<file path="src/rtl/vga_pkg.sv">
// Shared VGA scanout types and default 640x480@60 timing constants.
package vga_pkg;

  localparam int DEF_H_ACTIVE = 640;
  localparam int DEF_H_FP     = 16;
  localparam int DEF_H_SYNC   = 96;
  localparam int DEF_H_BP     = 48;
  localparam int DEF_V_ACTIVE = 480;
  localparam int DEF_V_FP     = 10;
  localparam int DEF_V_SYNC   = 2;
  localparam int DEF_V_BP     = 33;
  localparam int DEF_H_TOTAL  = DEF_H_ACTIVE + DEF_H_FP + DEF_H_SYNC + DEF_H_BP;
  localparam int DEF_V_TOTAL  = DEF_V_ACTIVE + DEF_V_FP + DEF_V_SYNC + DEF_V_BP;

  localparam int FB_ADDR_W = 19;
  localparam int FB_PIXELS = DEF_H_ACTIVE * DEF_V_ACTIVE;
  localparam int CNT_W     = 10;

  typedef logic [CNT_W-1:0] cnt_t;

  typedef struct packed {
    logic [7:0] r;
    logic [7:0] g;
    logic [7:0] b;
  } rgb888_t;

endpackage

</file>
<file path="src/rtl/vga_scanout_if.sv">
// Framebuffer read port plus DAC/pin outputs of the scanout block.
interface vga_scanout_if;
  import vga_pkg::*;

  logic                 en;
  logic [FB_ADDR_W-1:0] rd_addr;
  rgb888_t              rd_data;
  logic [7:0]           vga_r;
  logic [7:0]           vga_g;
  logic [7:0]           vga_b;
  logic                 vga_hs;
  logic                 vga_vs;
  logic                 vga_de;
  logic                 vblank;
  logic                 frame_start;

  modport master (
    input  en, rd_data,
    output rd_addr, vga_r, vga_g, vga_b, vga_hs, vga_vs, vga_de, vblank, frame_start
  );

  modport slave (
    output en, rd_data,
    input  rd_addr, vga_r, vga_g, vga_b, vga_hs, vga_vs, vga_de, vblank, frame_start
  );

endinterface

</file>
<file path="src/rtl/vga_timing_gen.sv">
// Pixel-clock divider, raster h/v counters and stage-0 sync/enable decode.
// de/hs/vs are combinational from the counters (active-high); vblank and frame_start are registered.
module vga_timing_gen
  import vga_pkg::*;
#(
  parameter int CLK_DIV  = 1,
  parameter int H_ACTIVE = DEF_H_ACTIVE,
  parameter int H_FP     = DEF_H_FP,
  parameter int H_SYNC   = DEF_H_SYNC,
  parameter int H_BP     = DEF_H_BP,
  parameter int V_ACTIVE = DEF_V_ACTIVE,
  parameter int V_FP     = DEF_V_FP,
  parameter int V_SYNC   = DEF_V_SYNC,
  parameter int V_BP     = DEF_V_BP
) (
  input  logic clk,
  input  logic rst,
  input  logic en_i,
  output logic adv_o,
  output logic wrap_o,
  output logic de_o,
  output logic hs_o,
  output logic vs_o,
  output logic vblank_o,
  output logic frame_start_o
);

  localparam int H_TOTAL = H_ACTIVE + H_FP + H_SYNC + H_BP;
  localparam int V_TOTAL = V_ACTIVE + V_FP + V_SYNC + V_BP;

  localparam logic [1:0] DIV_MAX = 2'(CLK_DIV - 1);
  localparam cnt_t H_ACT  = cnt_t'(H_ACTIVE);
  localparam cnt_t HS_BEG = cnt_t'(H_ACTIVE + H_FP);
  localparam cnt_t HS_END = cnt_t'(H_ACTIVE + H_FP + H_SYNC);
  localparam cnt_t H_LAST = cnt_t'(H_TOTAL - 1);
  localparam cnt_t V_ACT  = cnt_t'(V_ACTIVE);
  localparam cnt_t VS_BEG = cnt_t'(V_ACTIVE + V_FP);
  localparam cnt_t VS_END = cnt_t'(V_ACTIVE + V_FP + V_SYNC);
  localparam cnt_t V_LAST = cnt_t'(V_TOTAL - 1);

  logic [1:0] div_q, div_d;
  cnt_t       h_q, h_d, v_q, v_d;
  logic       vblank_q, fs_q;
  logic       pix_ce, h_wrap, v_wrap;

  always_comb begin
    pix_ce = en_i && (div_q == DIV_MAX);
    h_wrap = (h_q == H_LAST);
    v_wrap = (v_q == V_LAST);
    div_d  = div_q;
    h_d    = h_q;
    v_d    = v_q;
    if (!en_i) begin
      div_d = '0;
      h_d   = '0;
      v_d   = '0;
    end else begin
      div_d = pix_ce ? 2'd0 : div_q + 2'd1;
      if (pix_ce) begin
        h_d = h_wrap ? cnt_t'(0) : h_q + cnt_t'(1);
        if (h_wrap) begin
          v_d = v_wrap ? cnt_t'(0) : v_q + cnt_t'(1);
        end
      end
    end
  end

  // adv: the pixel the counters step onto is visible, so the address must follow it.
  assign adv_o  = pix_ce && (h_d < H_ACT) && (v_d < V_ACT);
  assign wrap_o = pix_ce && h_wrap && v_wrap;

  // Counters sit at (0,0) while disabled; gating by en keeps that from decoding as visible.
  assign de_o = en_i && (h_q < H_ACT) && (v_q < V_ACT);
  assign hs_o = en_i && (h_q >= HS_BEG) && (h_q < HS_END);
  assign vs_o = en_i && (v_q >= VS_BEG) && (v_q < VS_END);

  assign vblank_o      = vblank_q;
  assign frame_start_o = fs_q;

  always_ff @(posedge clk or posedge rst) begin
    if (rst) begin
      div_q    <= '0;
      h_q      <= '0;
      v_q      <= '0;
      vblank_q <= 1'b0;
      fs_q     <= 1'b0;
    end else begin
      div_q    <= div_d;
      h_q      <= h_d;
      v_q      <= v_d;
      vblank_q <= (v_q >= V_ACT);
      fs_q     <= wrap_o;
    end
  end

endmodule

</file>
<file path="src/rtl/vga_scanout.sv">
// VGA scanout: raster-order framebuffer addressing and RGB/sync output.
// rd_addr is stage 0; pins are 2 clk later, aligned with the 1-clk framebuffer read data.
module vga_scanout
  import vga_pkg::*;
#(
  parameter int CLK_DIV  = 1,
  parameter int H_ACTIVE = DEF_H_ACTIVE,
  parameter int H_FP     = DEF_H_FP,
  parameter int H_SYNC   = DEF_H_SYNC,
  parameter int H_BP     = DEF_H_BP,
  parameter int V_ACTIVE = DEF_V_ACTIVE,
  parameter int V_FP     = DEF_V_FP,
  parameter int V_SYNC   = DEF_V_SYNC,
  parameter int V_BP     = DEF_V_BP,
  parameter int SYNC_NEG = 1
) (
  input logic          clk,
  input logic          rst,
  vga_scanout_if.master bus
);

  localparam logic SYNC_IDLE = (SYNC_NEG != 0);

  logic adv, wrap, de0, hs0, vs0;

  vga_timing_gen #(
    .CLK_DIV (CLK_DIV),
    .H_ACTIVE(H_ACTIVE), .H_FP(H_FP), .H_SYNC(H_SYNC), .H_BP(H_BP),
    .V_ACTIVE(V_ACTIVE), .V_FP(V_FP), .V_SYNC(V_SYNC), .V_BP(V_BP)
  ) u_timing (
    .clk          (clk),
    .rst          (rst),
    .en_i         (bus.en),
    .adv_o        (adv),
    .wrap_o       (wrap),
    .de_o         (de0),
    .hs_o         (hs0),
    .vs_o         (vs0),
    .vblank_o     (bus.vblank),
    .frame_start_o(bus.frame_start)
  );

  logic [FB_ADDR_W-1:0] addr_q, addr_d;
  rgb888_t              rgb_q, rgb_d;
  logic                 de1_q, de2_q, hs1_q, hs2_q, vs1_q, vs2_q;

  // Running address: holds through blanking so the next visible pixel is simply +1.
  always_comb begin
    addr_d = addr_q;
    if (!bus.en || wrap) begin
      addr_d = '0;
    end else if (adv) begin
      addr_d = addr_q + FB_ADDR_W'(1);
    end
  end

  assign rgb_d = de1_q ? bus.rd_data : '0;

  always_ff @(posedge clk or posedge rst) begin
    if (rst) begin
      addr_q <= '0;
      rgb_q  <= '0;
      de1_q  <= 1'b0;
      de2_q  <= 1'b0;
      hs1_q  <= SYNC_IDLE;
      hs2_q  <= SYNC_IDLE;
      vs1_q  <= SYNC_IDLE;
      vs2_q  <= SYNC_IDLE;
    end else begin
      addr_q <= addr_d;
      rgb_q  <= rgb_d;
      de1_q  <= de0;
      de2_q  <= de1_q;
      hs1_q  <= hs0 ^ SYNC_IDLE;
      hs2_q  <= hs1_q;
      vs1_q  <= vs0 ^ SYNC_IDLE;
      vs2_q  <= vs1_q;
    end
  end

  assign bus.rd_addr = addr_q;
  assign bus.vga_r   = rgb_q.r;
  assign bus.vga_g   = rgb_q.g;
  assign bus.vga_b   = rgb_q.b;
  assign bus.vga_de  = de2_q;
  assign bus.vga_hs  = hs2_q;
  assign bus.vga_vs  = vs2_q;

endmodule
</file>
<file path="src/flat_wrapper.sv">
// flat-port wrapper written by rule: the top's interface ports become plain ports
module vga_scanout_flat import vga_pkg::*;
#(
  parameter int CLK_DIV  = 1,
  parameter int H_ACTIVE = DEF_H_ACTIVE,
  parameter int H_FP     = DEF_H_FP,
  parameter int H_SYNC   = DEF_H_SYNC,
  parameter int H_BP     = DEF_H_BP,
  parameter int V_ACTIVE = DEF_V_ACTIVE,
  parameter int V_FP     = DEF_V_FP,
  parameter int V_SYNC   = DEF_V_SYNC,
  parameter int V_BP     = DEF_V_BP,
  parameter int SYNC_NEG = 1
)
  (clk, rst, bus_en, bus_rd_data, bus_rd_addr, bus_vga_r, bus_vga_g, bus_vga_b, bus_vga_hs, bus_vga_vs, bus_vga_de, bus_vblank, bus_frame_start);
  vga_scanout_if bus_i ();
  input logic clk;
  input logic rst;
  input wire logic [$bits(bus_i.en)-1:0] bus_en;
  input wire logic [$bits(bus_i.rd_data)-1:0] bus_rd_data;
  output wire logic [$bits(bus_i.rd_addr)-1:0] bus_rd_addr;
  output wire logic [$bits(bus_i.vga_r)-1:0] bus_vga_r;
  output wire logic [$bits(bus_i.vga_g)-1:0] bus_vga_g;
  output wire logic [$bits(bus_i.vga_b)-1:0] bus_vga_b;
  output wire logic [$bits(bus_i.vga_hs)-1:0] bus_vga_hs;
  output wire logic [$bits(bus_i.vga_vs)-1:0] bus_vga_vs;
  output wire logic [$bits(bus_i.vga_de)-1:0] bus_vga_de;
  output wire logic [$bits(bus_i.vblank)-1:0] bus_vblank;
  output wire logic [$bits(bus_i.frame_start)-1:0] bus_frame_start;
  assign bus_i.en = bus_en;
  assign bus_i.rd_data = bus_rd_data;
  assign bus_rd_addr = bus_i.rd_addr;
  assign bus_vga_r = bus_i.vga_r;
  assign bus_vga_g = bus_i.vga_g;
  assign bus_vga_b = bus_i.vga_b;
  assign bus_vga_hs = bus_i.vga_hs;
  assign bus_vga_vs = bus_i.vga_vs;
  assign bus_vga_de = bus_i.vga_de;
  assign bus_vblank = bus_i.vblank;
  assign bus_frame_start = bus_i.frame_start;
  vga_scanout #(.CLK_DIV(CLK_DIV), .H_ACTIVE(H_ACTIVE), .H_FP(H_FP), .H_SYNC(H_SYNC), .H_BP(H_BP), .V_ACTIVE(V_ACTIVE), .V_FP(V_FP), .V_SYNC(V_SYNC), .V_BP(V_BP), .SYNC_NEG(SYNC_NEG)) u_core (.clk(clk), .rst(rst), .bus(bus_i));
endmodule
</file>
<file path="config.mk">
export PLATFORM = ihp-sg13g2
export DESIGN_NAME = vga_scanout_flat
export DESIGN_NICKNAME = d
export VERILOG_FILES = /design/src/rtl/vga_pkg.sv /design/src/rtl/vga_scanout_if.sv /design/src/rtl/vga_timing_gen.sv /design/src/rtl/vga_scanout.sv /design/src/flat_wrapper.sv
export SDC_FILE = /design/constraint.sdc
export NUM_CORES = 1
export LEC_CHECK = 0
export BUFFER_PORTS_ARGS = -buffer_cell sg13g2_buf_2
export CAP_MARGIN = 20
export CELL_PAD_IN_SITES_DETAIL_PLACEMENT = 1
export CELL_PAD_IN_SITES_GLOBAL_PLACEMENT = 2
export CORE_MARGIN = 25
export CORE_UTILIZATION = 40
export DETAILED_ROUTE_END_ITERATION = 7
export PLACE_DENSITY_LB_ADDON = 0.3
export SLEW_MARGIN = 20
export SYNTH_ARGS = -nofsm -noshare
export SYNTH_HDL_FRONTEND = slang
export SYNTH_SLANG_ARGS = --single-unit
</file>
<file path="constraint.sdc">
create_clock -name clk -period 3 [get_ports clk]
set_input_delay 0.45 -clock clk [delete_from_list [all_inputs] [get_ports clk]]
set_output_delay 0.45 -clock clk [all_outputs]
set_load 0.1 [all_outputs]
</file>
* Word level (Yosys, flattened, before mapping)
Cells that the tools add are included.
** Operators by class
- Add/sub/neg operators :: 4
- Multipliers :: 0
- Divide/modulo/power cells :: 0
- Magnitude comparators :: 9
- Eq/ne operators :: 2
- Shift-type cells :: 0
- Multiplexer cells :: 12
- Bitwise operators :: 2
- Reductions and logical operators :: 15
** Operators with widths (number)
- 2-to-1 mux 10 bit :: 7
- 2-to-1 mux 19 bit :: 2
- less-than comparator 10 bit (second input constant) :: 3
- less-than comparator 10 x 9 -> 1 bit (second input constant) :: 3
- 2-to-1 mux 24 bit :: 1
- adder 10 x 1 -> 10 bit (second input constant) :: 2
- == test 10 bit (second input constant) :: 2
- greater-or-equal comparator 10 x 9 -> 1 bit (second input constant) :: 2
- adder 19 x 1 -> 19 bit (second input constant) :: 1
- logical AND 1 bit :: 11
- greater-or-equal comparator 10 bit (second input constant) :: 1
- 2-to-1 mux 2 bit :: 2
- adder 2 x 1 -> 2 bit (second input constant) :: 1
- logical NOT 2 bit :: 1
- NOT 1 bit :: 2
- nonzero test 2 bit :: 1
- logical NOT 1 bit :: 1
- logical OR 1 bit :: 1
** Word-level totals
- Register bits :: 73
- Latch bits :: 0
- RAM bits :: 0
- ROM bits :: 0
- Input port bits :: 27
- Output and inout bits :: 48
- Word-level logic and storage cells :: 59
- Memories :: 0

* Depth between registers and ports, before layout
Gate-level depths: netlist (run 1).
- Word-level depth :: 9
- Depth in mapped cells :: 10
- Mapped depth without buffers :: 7

* Modules after synthesis
Synthesis (run 1) repeated with hierarchy kept, for this count alone.
** Unflattened totals
- Cells, all modules :: 309
- Area total of the unflattened synthesis :: 5904.0 um^2
** By module, submodules not included
- vga_scanout :: times used 1, cells an instance 161, area an instance 3501.8 um^2, seq. area each 2400.5 um^2
- vga_timing_gen :: times used 1, cells an instance 148, area an instance 2402.2 um^2, seq. area each 1175.7 um^2

* Worst setup path after synthesis (run 1)
OpenSTA, ideal clock, no wires.
- Kind :: reg-to-reg
- Start point :: reg u_core.addr_q[0] (netlist: u_core.bus.rd_addr[0])
- End point :: reg u_core.addr_q[15] (netlist: u_core.bus.rd_addr[15])
- Setup time :: 0.130 ns
- Arrival :: 1.767 ns
- Data required time :: 2.870 ns
- Setup slack :: 1.103 ns
- Cell stages (with the launch flop) :: 8
- Buffers on the path :: 0
- Clock period less this slack :: 1.897 ns
- Cell sequence :: dfrbpq_1 > nand4_1 > nor3_1 > and3_1 > nand4_1 > nor4_1 > a21o_1 > a21oi_1
** Between the ends
- Longest elaborated chain between the ends :: 3
** RTL lines
- start: declaration :: RTL line vga_scanout.sv:43 : logic [FB_ADDR_W-1:0] addr_q, addr_d;
- start signal: assignment :: RTL line vga_scanout.sv:70 : addr_q <= addr_d;
- adder 19 x 1 -> 19 bit :: RTL line vga_scanout.sv:53 : addr_d = addr_q + FB_ADDR_W'(1);
- 2-to-1 mux 19 bit :: RTL line vga_scanout.sv:52 : end else if (adv) begin
- 2-to-1 mux 19 bit :: RTL line vga_scanout.sv:50 : if (!bus.en || wrap) begin
No other way between the ends. The select of a mux whose other input is x is not followed.
A chain may end at the register's enable or synchronous reset.

* Worst setup path after layout (run 1)
- Start point :: reg u_core.u_timing.h_q[4]
- End point :: reg u_core.addr_q[5] (netlist: u_core.bus.rd_addr[5])
** Between the ends
- Elaborated cells between the ends (all ways) :: 17
- Classes of those cells :: add/sub: 1; order compare: 2; eq/ne: 1; mux: 7; reduce/logical: 6
** RTL lines
- start: declaration :: RTL line vga_timing_gen.sv:42 : cnt_t h_q, h_d, v_q, v_d;
- start signal: assignment :: RTL line vga_timing_gen.sv:83 : h_q <= '0;
- start signal: assignment :: RTL line vga_timing_gen.sv:89 : h_q <= h_d;
- == test 10 bit :: RTL line vga_timing_gen.sv:48 : h_wrap = (h_q == H_LAST);
- 2-to-1 mux 10 bit :: RTL line vga_timing_gen.sv:61 : if (h_wrap) begin
- 2-to-1 mux 10 bit :: RTL line vga_timing_gen.sv:59 : if (pix_ce) begin
- 2-to-1 mux 10 bit :: RTL line vga_timing_gen.sv:53 : if (!en_i) begin
- via u_core.u_timing.v_d[9] :: RTL line vga_timing_gen.sv:42
- less-than comparator 10 x 9 -> 1 bit :: RTL line vga_timing_gen.sv:69 : assign adv_o = pix_ce && (h_d < H_ACT) && (v_d < V_ACT);
- logical AND 1 bit :: RTL line vga_timing_gen.sv:69
- nonzero test 2 bit (no source line)
The timed path passes the listed nets, and every way through them passes these cells.

==> results.md, run 1 <==
- Critical Path Max Stage Delay: about 0.25 ns
- Post-Route Utilization: 0.482
- Post-synthesis xor/xnor area fraction: 0.0451
- Std cell rows: 32
- Worst Path Max Fanout: 8
- Peak VDD IR: between 0.003 and 0.004 V
- Clock Skews: around 0.0037 ns
- HP Class: reg2reg
- Setup CP Type: reg2reg
- YS warnings: 1
- Slew Limit Fails: 0
- Initial Util: 0.411
- Switching share of total power: 0.178
- Mapped cell area: 0.00612 mm2
- Post-route cell area: 0.00716 mm2
- Internal power: 1.78 mW
- Synth Area per Inst: 19.2 um2
- Setup TNS: 0 ns
- Routability congestion estimate: 0.541
- Synthesized netlist cell count: approximately 320
- Antenna cells: 0
- Worst r2r dst: u_core.bus.rd_addr[5]$_DFFE_PP0P_
- Largest delay share family, worst path: simple AND/OR/NAND/NOR gates
- Critical Path Sink: u_core.bus.rd_addr[5]$_DFFE_PP0P_
- Startpoint types: flop
- Nets: approximately 450
- Worst path depth: 8
- Share of cells above drive strength 1: 0.256
- Routed Antenna Nets: 0
- Area leader, netlist: dfrbpq_1
- Post-synthesis simple-gate area fraction: 0.246
- Cell Chain, Critical Path: nand3_1, nor4_2, and2_1, a221oi_1, nor3_1, buf_1, nand3_1, mux2_1
- Compound-Gate Fraction of Synth Area: 0.0691
- Vias in the first global route: 2,734
- Max-cap viol count: 0
- DRT iter0 DRCs: about 100
- Share of Yosys cell area claimed by the top area cell type: 0.585
- Comb power frac: 0.066
- WHS: 0.195 ns
- Max-fanout violation count: 1
- Final wirelength: 12,100 um
- DRT Metal2 WL: around 6500 um
- CTS Buf Count: 17
- TritonCTS clock tree: built
- Placed Area: about 0.0067 mm2
- Pleak: roughly 480 nW
- Final-layout fill cell count: around 1,000
- FF-to-FF path depth: 8
- Drt via density: about 6
- Hold Buf Count CTS: 0
- Synth top area cells: dfrbpq_1, and2_1, nor2_1
- Final hold vios: 0
- Mux cell area share after synthesis: 0.00890
- Area delta synth->final: 17.1%
- CORE AREA: 0.0149 mm2
- Cell variety after synth: 33
- Net Switching: around 0.39 mW
- Die area: slightly above 0.03 mm2
- Initial antenna violation count: 0
- Seq pwr share: 0.621
- Finish-stage setup viols: 0
- WL/cell: between 20 and 30 um
- Largest family of logic cells by synthesized area: simple AND/OR/NAND/NOR gates
- Crit. End Element: flop
- Clk network pwr share: 0.312
- Clock tree root driver cell: buf_4
- Pin count of the biggest net entering global routing: 17
- First-pass GRT wire length: between 15,000 and 20,000 um
- DR WL Metal3: ~5600 um
- WP buf/inv: 1
- CP Data Arrival Time: approximately 2.2 ns
- Total congestion overflow: 0
- I/O pin cnt: 75
- Residual DRC: 0
- RSZ-0062 raised after global routing: no
- H-tree levels: 4
- Post-CTS resize count: 0
- DR vias: about 2,600
- Crit-path slowest cell: nor4_2
- Tap Count: 0
- 1st-pass router iterations: 4
- Power, Total: around 2.2 mW
- Die width: approximately 170 um
- Flop2flop setup slack: roughly 1 ns
- Status: complete, but fails checks
- Post-CTS Setup Inserts: 0
- Worst r2r src: u_core.u_timing.h_q[4]$_DFFE_PP0P_
- Post-DP HPWL: 9450 um
- F_max: a little over 500 MHz
- Sink Count: 73
- Chip height: about 170 um
- Post-synthesis sequential area ratio: 0.585
- Syn nets: about 350
- Later-pin clock latency in the skew report: roughly 0.34 ns
- Worst-margin pin slew: 0.332 ns
- GRT Total Usage: 0.0567
- PwrDens: roughly 300 mW/mm2
- CP startpoint: u_core.u_timing.h_q[4]$_DFFE_PP0P_
- Failing checks: max-fanout violations
- Final Critical Period: between 1.5 and 2 ns
- PortBufs: 74
- Clk buf depth: 2
- Slew margin rel.: 0.868
- Yosys reg bits: 73
- Fin crit share: 0.661
- CTS clk-pin slew, worst paths: 0.03 ns
- Top cell by count, worst path: nand3_1
- DR WL Metal4: 45 um
- Worst EP required: 3.22 ns
## how the worst min path moves through the flow
stage | from | endpoint | slack, ns | cells past startpoint
3_5_place_dp | u_core.hs1_q$_DFF_PP1_ | u_core.bus.vga_hs$_DFF_PP1_ | 0.18 | 0
6_report | u_core.hs1_q$_DFF_PP1_ | u_core.bus.vga_hs$_DFF_PP1_ | 0.19 | 0
2_1_floorplan | u_core.hs1_q$_DFF_PP1_ | u_core.bus.vga_hs$_DFF_PP1_ | 0.18 | 0
3_3_place_gp | u_core.hs1_q$_DFF_PP1_ | u_core.bus.vga_hs$_DFF_PP1_ | 0.18 | 0
5_1_grt | u_core.hs1_q$_DFF_PP1_ | u_core.bus.vga_hs$_DFF_PP1_ | 0.20 | 0
4_1_cts | u_core.hs1_q$_DFF_PP1_ | u_core.bus.vga_hs$_DFF_PP1_ | 0.19 | 0
## logic make-up (layout without fill, tap and decap cells)
group	Yosys count	count (layout)
xor gates and xnor gates	19	19
muxes	3	3
and+or+nand+nor	158	158
DFF	73	73
AOI/OAI and AO/OA	39	39
buffers and inverters	26	133
## synthesized netlist by cell type
library cell  number
inv_1             15
a21oi_2            9
or3_1              1
nor4_2             1
nand2b_1           2
nor2b_1            3
nand3_1           20
a221oi_1           1
nor4_1             8
or4_2              1
and4_2             1
a21oi_1            8
and4_1             3
buf_1              5
and2_1            31
nor3_1             9
o21ai_1           17
nand4_1            8
or2_1              3
mux2_1             3
xor2_1             8
or3_2              5
dfrbpq_1          73
or4_1              1
nor2_1            32
nand3b_1           9
and3_1             4
buf_16             2
nand2_1           16
buf_8              2
xnor2_1           11
buf_4              2
a21o_1             4
## worst register-to-register path, delay by kind of cell (launching register included)
kind | cells | stage delay [ns]
flip-flops | 1 | 0.23
AND/OR/NAND/NOR | 5 | 1.03
AO/OA/AOI/OAI | 1 | 0.21
multiplexers | 1 | 0.15
buffers and inverters | 1 | 0.24
## area by class of cell
cell class              instances  area, um2  area share
flip-flops and latches         73       3580       0.499
inverters                      15       81.6      0.0114
clock buffers                  17        392      0.0547
clock inverters                 7       38.1     0.00532
repair buffers                 94        818       0.114
multi-input cells             219       2260       0.315
## state kept, by name (all words and copies together) (netlist names)
register                       count
u_core.bus.rd_addr                19
u_core.bus.vga_b                   8
u_core.bus.vga_de                  1
u_core.bus.vga_g                   8
u_core.bus.vga_hs                  1
u_core.bus.vga_r                   8
u_core.bus.vga_vs                  1
u_core.de1_q                       1
u_core.hs1_q                       1
u_core.u_timing.div_q              2
u_core.u_timing.frame_start_o      1
u_core.u_timing.h_q               10
u_core.u_timing.v_q               10
u_core.u_timing.vblank_o           1
u_core.vs1_q                       1
## layer usage
layer   part of all wire  up-vias  global-route usage
Metal2              0.54     1170               0.142
Metal3              0.46       17              0.0899
Metal1                 -     1363                   -
Metal4            0.0037        0                   0
Metal5                 0        -                   0
## stage by stage
| stage | setup slack [ns] | std cells |
|---|---|---|
| global route | 0.797 | 425 |
| global placement | 1.09 | 401 |
| detailed placement | 1.01 | 401 |
| CTS | 1.01 | 425 |
| finish | 1.02 | 425 |
| floorplan | 1.07 | 318 |
## cell usage in the layout (no fill, tap or decap), drive strengths merged
master / synthesis / final
xor2: 8 / 8
nand3b: 9 / 9
nor2b: 3 / 3
or4: 2 / 2
a21oi: 17 / 17
nand4: 8 / 8
nand3: 20 / 20
a221oi: 1 / 1
and4: 4 / 4
nor2: 32 / 32
mux2: 3 / 3
or2: 3 / 3
xnor2: 11 / 11
nor3: 9 / 9
and2: 31 / 31
or3: 6 / 6
o21ai: 17 / 17
nand2: 16 / 16
nand2b: 2 / 2
buf: 11 / 111
dfrbpq: 73 / 73
nor4: 9 / 9
inv: 15 / 22
and3: 4 / 4
a21o: 4 / 4
## power by group through the flow
stage	combinational [mW]	clock, mW	sequential [mW]
6_report	0.144	0.677	1.35
3_3_place_gp	0.145	0	1.36
4_1_cts	0.147	0.695	1.35
3_5_place_dp	0.146	0	1.36
2_1_floorplan	0.0369	0	1.43
5_1_grt	0.154	0.737	1.35
No activity file was read; power rests on OpenSTA's default activity.
==> inputs of run 2 (changes only) <==
--- a/config.mk
+++ b/config.mk
@@ -10,7 +10,7 @@
 export CELL_PAD_IN_SITES_DETAIL_PLACEMENT = 1
 export CELL_PAD_IN_SITES_GLOBAL_PLACEMENT = 2
 export CORE_MARGIN = 25
-export CORE_UTILIZATION = 40
+export CORE_UTILIZATION = 34
 export DETAILED_ROUTE_END_ITERATION = 7
 export PLACE_DENSITY_LB_ADDON = 0.3
 export SLEW_MARGIN = 20
==> constraint.sdc (replaced) <==
create_clock -name clk -period 1.7 [get_ports clk]
set_input_delay 0.255 -clock clk [delete_from_list [all_inputs] [get_ports clk]]
set_output_delay 0.255 -clock clk [all_outputs]
set_load 0.1 [all_outputs]
==> results.md, run 2 (synthesis gave the netlist of run 1 again) <==
- Die area: ~0.034 mm2
- Worst path depth: 9
- CTS clk-pin slew, worst paths: 0.04 ns
- Startpoint types: flop
- Hold Crit Depth: 2
- Pin count of the biggest net entering global routing: 17
- WL/cell: about 28 um
- Max-fanout violation count: 1
- Clk buf depth: 2
- Nets: between 400 and 500
- Net Switching: 0.690 mW
- Layout Cells excl Fill: about 470
- Routed Antenna Nets: 0
- Antenna cells: 0
- F_max: approximately 610 MHz
- Initial antenna violation count: 0
- Total congestion overflow: 0
- First-pass GRT wire length: between 20,000 and 25,000 um
- Number of flip-flops in the largest register: 19
- Commonest cells after routing, fill and taps aside: buf_2, dfrbpq_1, buf_1
- Final Critical Period: 1.65 ns
- Routability congestion estimate: around 0.55
- I/O pin cnt: 75
- FF-to-FF path depth: 9
- WP buf/inv: 2
- Setup CP Type: reg2reg
- Share of cells above drive strength 1: 0.282
- Critical Path Max Stage Delay: just under 0.3 ns
- Setup TNS: 0 ns
- Area delta synth->final: 23.3%
- DRT Metal2 WL: 7070 um
- Tap Count: 0
- Max-cap viol count: 0
- Post-Route Utilization: 0.427
- Seq pwr share: 0.618
- Commonest non-fill, non-tap cell in the layout: buf_2
- Post-DP HPWL: a little over 10,000 um
- PortBufs: 74
- Peak VDD IR: approximately 0.014 V
- Slew Limit Fails: 0
- Worst EP required: roughly 1.9 ns
- DR WL Metal3: approximately 6000 um
- RSZ-0062 raised after global routing: yes
- Clock tree root driver cell: buf_4
- 1st-pass router iterations: 4
- PwrDens: between 500 and 600 mW/mm2
- Switching share of total power: 0.180
- TritonCTS clock tree: built
- Fin crit share: 0.970
- Final hold vios: 0
- Placed cell count: ~430
- Chip height: 184 um
- Later-pin clock latency in the skew report: 0.34 ns
- DRT iter0 DRCs: 113
- Pleak: 632 nW
- Sink Count: between 70 and 80
- Comb power frac: 0.070
- DR WL Metal4: between 100 and 150 um
- Power, Total: approximately 3.8 mW
- Crit-path slowest cell: or4_1
- WHS: just over 0.07 ns
- Worst-margin pin slew: roughly 0.33 ns
- Slew margin rel.: 0.867
- H-tree levels: 4
- Finish-stage setup viols: 0
- GRT Total Usage: 0.0539
- CTS Buf Count: 17
- Die width: 184 um
- Worst Path Max Fanout: 7
- Failing checks: max-fanout violations
- HP Class: in2reg
- Initial Util: 0.346
- Clk network pwr share: 0.312
- CORE AREA: about 0.018 mm2
- Std cell rows: 35
- Crit. End Element: flop
- Residual DRC: 0
- Largest delay share family, worst path: simple AND/OR/NAND/NOR gates
- DR vias: 2,740
- Status: complete, but fails checks
- Clock Skews: 0.00842 ns
- Drt via density: around 6
- Internal power: ~3.2 mW
- Cell Chain, Critical Path: nand3b_1, or4_1, o21ai_1, a221oi_1, buf_2, or3_2, buf_2, or3_2, a21oi_2
- Vias in the first global route: roughly 3,000
- CP Data Arrival Time: around 1.9 ns
- Final wirelength: approximately 13,000 um
==> run 2: routing by layer <==
metal	share of wire	track usage
Metal2	0.54	0.130
Metal3	0.46	0.0897
Metal4	0.0080	0
Metal5	0	0
==> run 2: repair_timing <==
item,in CTS,in global routing
setup endpoints to repair,2,17
setup buffers,0,12
resized for setup,1,14
pin swaps,0,14
hold buffers,0,0
==> run 2: worst reg2reg max path, stage by stage (launching register included) <==
cell	delay, ns
dfrbpq_2	0.20
nand3b_1	0.13
or4_1	0.29
o21ai_1	0.12
a221oi_1	0.09
buf_2	0.11
or3_2	0.24
buf_2	0.11
or3_2	0.18
a21oi_2	0.07
==> run 2: path summary, 6_finish.rpt <==
path	slack, ns	end	start
worst max-delay path	0.05	u_core.bus.rd_addr[13]$_DFFE_PP0P_	u_core.u_timing.h_q[7]$_DFF_PP0_
max in group asynchronous	1.04	u_core.bus.rd_addr[16]$_DFFE_PP0P_	rst
worst min-delay path	0.07	u_core.bus.vga_g[3]$_DFF_PP0_	bus_rd_data[11]
min in group asynchronous	0.16	u_core.bus.vga_g[3]$_DFF_PP0_	rst
worst min register to register	0.19	u_core.bus.vga_hs$_DFF_PP1_	u_core.hs1_q$_DFF_PP1_
worst max register to register	0.05	u_core.bus.rd_addr[13]$_DFFE_PP0P_	u_core.u_timing.h_q[7]$_DFF_PP0_
==> run 2: per-stage QoR <==
stage | cell area (um2) | setup WS [ns]
finish | 7540 | 0.0504
global placement | 6970 | 0.0642
detailed placement | 6970 | -0.0107
global route | 7540 | -0.00167
floorplan | 6140 | -0.0692
CTS | 7410 | 0.0197
==> run 2: cell type report <==
cell class / count / area, um2
fillers: 1215 / 10100
clock inverters: 7 / 38.1
repair buffers: 134 / 1140
multi-input cells: 219 / 2290
inverters: 15 / 85.3
flip-flops and latches: 73 / 3590
clock buffers: 17 / 392
==> run 2: power groups by stage <==
stage	Clock [mW]	Sequential [mW]	Combinational, mW
after global placement	0	2.40	0.267
after CTS	1.23	2.38	0.270
final	1.20	2.38	0.270
after detailed placement	0	2.40	0.269
after floorplan	0	2.52	0.0653
after global routing	1.30	2.38	0.287
